--- config.mk ---
export PLATFORM = ihp-sg13g2
export DESIGN_NAME = acc_predecoder_dispatch
export DESIGN_NICKNAME = d
export VERILOG_FILES = /design/src/rtl/acc_pkg.sv /design/src/rtl/acc_credit_counter.sv /design/src/rtl/acc_predecoder_dispatch.sv
export SDC_FILE = /design/constraint.sdc
export NUM_CORES = 1
export LEC_CHECK = 0
export ABC_AREA = 1
export BUFFER_PORTS_ARGS = -buffer_cell sg13g2_buf_4
export CAP_MARGIN = 0
export CORE_AREA = 20 20 83 86
export DETAILED_ROUTE_END_ITERATION = 10
export DIE_AREA = 0 0 103 106
export PLACE_DENSITY_LB_ADDON = 0.2
export SYNTH_ARGS = -nofsm -noshare
export SYNTH_HDL_FRONTEND = slang
export SYNTH_SLANG_ARGS = --single-unit
--- constraint.sdc ---
create_clock -name clk_i -period 0.8 [get_ports clk_i]
set_input_delay 0.16 -clock clk_i [delete_from_list [all_inputs] [get_ports clk_i]]
set_output_delay 0.16 -clock clk_i [all_outputs]
set_load 0.02 [all_outputs]
--- src/rtl/acc_pkg.sv ---
// Shared types and helpers for the accelerator offload predecoder/dispatcher.
package acc_pkg;

  typedef struct packed {
    logic       p_accept;
    logic [1:0] p_writeback;
    logic [2:0] p_use_rs;
  } acc_prd_rsp_t;

  typedef struct packed {
    logic [31:0]  data;
    logic [31:0]  mask;
    acc_prd_rsp_t prd_rsp;
  } offload_instr_t;

  typedef struct packed {
    offload_instr_t instr;
    logic [7:0]     acc_idx;
  } acc_offload_entry_t;

  function automatic int unsigned maxn(input int unsigned a, input int unsigned b);
    return (a > b) ? a : b;
  endfunction

  function automatic int unsigned sumn(input int unsigned a, input int unsigned b);
    return a + b;
  endfunction

endpackage

--- src/rtl/acc_credit_counter.sv ---
// Per-accelerator outstanding-instruction credit counter with sticky overflow flag.
module acc_credit_counter
  import acc_pkg::*;
#(
  parameter int unsigned MaxOutstanding = 4
) (
  input  logic clk_i,
  input  logic rst_i,
  input  logic consume_i,
  input  logic return_i,
  output logic avail_o,
  output logic err_o
);

  localparam int unsigned CntW = $clog2(sumn(MaxOutstanding, 1));
  localparam logic [CntW-1:0] CntMax = CntW'(MaxOutstanding);

  logic [CntW-1:0] cnt_q, cnt_d;
  logic            err_q, err_d;

  always_comb begin
    cnt_d = cnt_q;
    err_d = err_q;
    if (consume_i && !return_i) begin
      if (cnt_q != '0) cnt_d = cnt_q - CntW'(1);
    end else if (return_i && !consume_i) begin
      if (cnt_q == CntMax) err_d = 1'b1;
      else                 cnt_d = cnt_q + CntW'(1);
    end
  end

  always_ff @(posedge clk_i or posedge rst_i) begin
    if (rst_i) begin
      cnt_q <= CntMax;
      err_q <= 1'b0;
    end else begin
      cnt_q <= cnt_d;
      err_q <= err_d;
    end
  end

  // Looks at the post-update count so a return this cycle can release a waiter next cycle.
  assign avail_o = (cnt_d != '0);
  assign err_o   = err_q;

endmodule

--- src/rtl/acc_predecoder_dispatch.sv ---
// Offload predecoder: table match on the incoming instruction, then a credit-throttled
// single-entry response stage routing each accepted instruction to its accelerator.
module acc_predecoder_dispatch
  import acc_pkg::*;
#(
  parameter int unsigned NumAcc         = 4,
  parameter int unsigned NumEntries     = 8,
  parameter int unsigned MaxOutstanding = 4,
  parameter acc_offload_entry_t [NumEntries-1:0] InstrTable = '0,
  localparam int unsigned AccIdxW = maxn(1, $clog2(NumAcc))
) (
  input  logic               clk_i,
  input  logic               rst_i,
  input  logic               flush_i,
  input  logic               q_valid_i,
  output logic               q_ready_o,
  input  logic [31:0]        q_instr_data_i,
  output logic               p_valid_o,
  input  logic               p_ready_i,
  output acc_prd_rsp_t       p_rsp_o,
  output logic [AccIdxW-1:0] p_acc_idx_o,
  input  logic [NumAcc-1:0]  acc_done_i,
  output logic               credit_err_o
);

  localparam int unsigned AccSlots = 1 << AccIdxW;

  typedef enum logic [1:0] {S_IDLE, S_RESP, S_STALL} state_e;

  state_e              state_q;
  acc_prd_rsp_t        rsp_q;
  logic [AccIdxW-1:0]  acc_q;

  logic [NumEntries-1:0] match;
  acc_prd_rsp_t          dec_rsp;
  logic [AccIdxW-1:0]    dec_acc;
  logic [NumAcc-1:0]     avail, consume, cnt_err;
  logic [AccSlots-1:0]   avail_pad;
  logic                  q_hs, resp_fire, dec_go, held_go;

  for (genvar e = 0; e < NumEntries; e++) begin : g_match
    assign match[e] = (q_instr_data_i & InstrTable[e].instr.mask) == InstrTable[e].instr.data;
  end

  // Scan high to low so the lowest matching index is the one left standing.
  always_comb begin
    dec_rsp = '0;
    dec_acc = '0;
    for (int e = int'(NumEntries) - 1; e >= 0; e--) begin
      if (match[e]) begin
        dec_rsp = InstrTable[e].instr.prd_rsp;
        dec_acc = InstrTable[e].acc_idx[AccIdxW-1:0];
      end
    end
    if (!dec_rsp.p_accept) dec_acc = '0;
  end

  // Handshakes: a transfer happens on a cycle where valid & ready are both high; a producer
  // holding valid keeps its payload stable until that cycle. flush_i kills both sides.
  assign q_ready_o = !flush_i && ((state_q == S_IDLE) || ((state_q == S_RESP) && p_ready_i));
  assign q_hs      = q_valid_i && q_ready_o;
  assign resp_fire = (state_q == S_RESP) && p_ready_i && !flush_i;

  for (genvar a = 0; a < NumAcc; a++) begin : g_credit
    assign consume[a] = resp_fire && rsp_q.p_accept && (acc_q == AccIdxW'(a));
    acc_credit_counter #(
      .MaxOutstanding (MaxOutstanding)
    ) u_credit (
      .clk_i     (clk_i),
      .rst_i     (rst_i),
      .consume_i (consume[a]),
      .return_i  (acc_done_i[a]),
      .avail_o   (avail[a]),
      .err_o     (cnt_err[a])
    );
  end

  always_comb begin
    avail_pad             = '0;
    avail_pad[NumAcc-1:0] = avail;
  end

  assign dec_go  = !dec_rsp.p_accept || avail_pad[dec_acc];
  assign held_go = avail_pad[acc_q];

  always_ff @(posedge clk_i or posedge rst_i) begin
    if (rst_i) begin
      state_q <= S_IDLE;
      rsp_q   <= '0;
      acc_q   <= '0;
    end else if (flush_i) begin
      state_q <= S_IDLE;
      rsp_q   <= '0;
      acc_q   <= '0;
    end else if (q_hs) begin
      state_q <= dec_go ? S_RESP : S_STALL;
      rsp_q   <= dec_rsp;
      acc_q   <= dec_acc;
    end else begin
      case (state_q)
        S_RESP:  if (p_ready_i) state_q <= S_IDLE;
        S_STALL: if (held_go)   state_q <= S_RESP;
        default: ;
      endcase
    end
  end

  assign p_valid_o    = (state_q == S_RESP);
  assign p_rsp_o      = rsp_q;
  assign p_acc_idx_o  = acc_q;
  assign credit_err_o = |cnt_err;

endmodule

==> flow_summary.yaml <==
power:
  peakVddDrop_uv: 32520
  cellPowerDensity_mw_per_mm2: 1095
  leakage_nw: 128.6
clocking:
  cts_tree: "built"
  clock_sinks: 17
  clock_latency_ns: 0.19
  clockBufferDepth: 2
  ctsHoldBuffers: 0
  root_buffer: "buf_2"
  htree_levels: 2
  cts.reportedPaths.clkPinSlew_ns: 0.05
  cts_inserted_buffers: 5
hold_path:
  hold_class: "primary input to flip-flop"
die:
  rows: 16
  die_y_um: 106
  io_pins: 52
  die_w_um: 103
  start_util: 0.4245
  taps: 0
  dieArea_mm2: 0.01092
  core_area_mm2: 0.003774
yosys:
  yosysTopAreaCell: "dfrbpq_1"
  synth_warnings: 1
  post_synth_inst_count: 112
  synth.ff_latch_count: 17
  yosysTopAreaCellShare: 0.5198
  yosysMostFrequentCell: "nand2_1"
  synth.area.top_cells: "dfrbpq_1, nand2_1, nor2_1"
  yosysSeqAreaShare: 0.5198
  ys.flop_type: "dfrbpq_1"
  avgSynthCellArea_um2: 14.30
  yosysUniqueCellTypes: 15
  synth_commonest_cells: "nand2_1, dfrbpq_1, nor2_1"
  synth_area_mm2: 0.001602
grt:
  grt_pass1_wl_mm: 4.089
  antenna_found_initial: 0
  grt.total_usage: 0.03622
  grt_max_degree: 7
  grt_pass1_vias: 688
  gr-total-overflow: 0
timing:
  finalCriticalPeriod_ns: 0.8060
  slew_violations: 0
  skew_ns: 0.008497
  drv_fanout: 0
  setup_viol: 1
  slew_headroom: 0.9458
  rsz0062_at_grt: "true"
  finalCritPeriodShare: 1.007
  clock.fmax_mhz: 1241
  hold_violations: 0
  final.setup.tns_ns: -0.005986
  worst_pin_slew_ns: 0.1360
  finalWorstSetupSlack_ns: -0.005986
final_layout:
  n_fill_cell: 222
  regArea_um2: 832.8
  final_nets: 176
  multi_input_area_um2: 616.9
  diodes: 0
  drive_gt1_frac: 0.3162
  area_growth_pct: 16.87
  stdcell_count: 136
placement:
  place_hpwl_mm: 1.902
  portBuffers: 11
  place.gp.congestion: 0.5197
  dp.cells: 125
status:
  status: "complete, but fails checks"
  violations: "negative setup slack"
worst_setup_path:
  slowest_delay_ns: 0.18
  endpoint_kind: "output pin"
  slowest_stage: "dfrbpq_1"
  cp.required_ns: 0.64
  cp.arrival_ns: 0.65
  crit_chain: "inv_2 -> nand4_1 -> buf_4"
  cpLargestDelayFamily: "flip-flops"
  path_buf_inv: 2
  cp-start-kind: "flip-flop"
  crit_fanout: 2
  path_class: "flip-flop to output pin"
detailed_routing:
  post_drt_wl_per_cell_um: 18.66
  first_iter_violations: 12
  antenna_left: 0
  vias_per_cell: 4.897
  drt_wl_total_mm: 2.538
  drt_pass1_iterations: 3
  vias: 666
  drc: 0
flow_run:
  max_cap_violations: 0
-- report_power, final --
group / switching [mW] / internal, mW
sequential: 0.0779 / 1.30
clock: 0.199 / 0.135
combinational: 0.195 / 0.141
total: 0.472 / 1.58
-- routing by layer --
layer   track usage  wire [um]  share of wire  vias up
Metal1            -          -              -      385
Metal2      0.09057       1414           0.56      281
Metal3      0.05892       1123           0.44        0
Metal4            0          0              0        0
Metal5            0          0              0        -
-- stage by stage --
stage	utilization	hold slack, ns	power [mW]	instance area (um2)	setup WS [ns]
6_report	0.4962	0.09852	2.051	1872	-0.005986
5_1_grt	0.4962	0.07801	2.153	1872	-0.05326
4_1_cts	0.4938	0.09221	2.063	1863	-0.009822
3_5_place_dp	0.4721	0.2851	1.735	1782	0.1447
3_3_place_gp	0.4721	0.2806	1.713	1782	0.1492
2_1_floorplan	-	0.2159	1.644	1653	0.1654
-- layout by cell type (no fill, tap or decap) --
cell type,netlist,routed
nand2_1,36,36
dfrbpq_1,17,17
buf_4,0,11
inv_2,6,10
nor2_1,9,9
tielo,1,8
buf_2,0,8
inv_1,8,7
nor2_2,6,6
nand3_1,6,6
nand2_2,4,4
nand4_1,3,3
buf_1,8,3
a21oi_1,2,2
nor3_2,2,2
nor2b_2,2,2
nor2b_1,2,2
-- worst paths after layout --
kind                                                      startpoint                                         to  slack, ns  cells past startpoint
max                           g_credit[1].u_credit.err_o$_DFFE_PP0P_                               credit_err_o     -0.006                      3
min                                                          flush_i                     state_q[0]$_DFFE_PP0P_        0.1                      2
max reg2reg                g_credit[1].u_credit.cnt_q[0]$_DFFE_PP0P_     g_credit[1].u_credit.err_o$_DFFE_PP0P_       0.18                      3
min reg2reg                   g_credit[2].u_credit.err_o$_DFFE_PP0P_     g_credit[2].u_credit.err_o$_DFFE_PP0P_       0.30                      2
max in group asynchronous                                      rst_i     g_credit[2].u_credit.err_o$_DFFE_PP0P_       0.36                      3
min in group asynchronous                                      rst_i  g_credit[2].u_credit.cnt_q[2]$_DFFE_PP1P_       0.27                      2
-- registers in the layout, summed over array words and instances (netlist names) --
name	flops
g_credit.u_credit.cnt_q	12
g_credit.u_credit.err_o	4
state_q	1
-- repair_timing --
action	in CTS	in global routing
setup buffers	2	1
pin swaps	1	1
setup endpoints to repair	1	1
hold endpoints to repair	0	0
resized for setup	3	1
-- layout make-up --
class / count / share of cell area
sequential: 17 / 0.4448
multi-input combinational: 72 / 0.3295
timing repair buffer: 17 / 0.1114
inverter: 14 / 0.05039
tie: 8 / 0.03101
clock buffer: 5 / 0.02422
clock inverter: 3 / 0.008721
-- cell families after synthesis --
family | synth area share
AO/OA/AOI/OAI | 0.01133
flip-flops | 0.5198
AND/OR/NAND/NOR | 0.3737
other | 0.004530
buffers and inverters | 0.09060
-- worst register-to-register path: cells and delay by family, from the launching register on --
kind          cells  stage delay, ns
flops             1            0.24
simple gates      3            0.26
No activity file was read; power rests on OpenSTA's default activity.
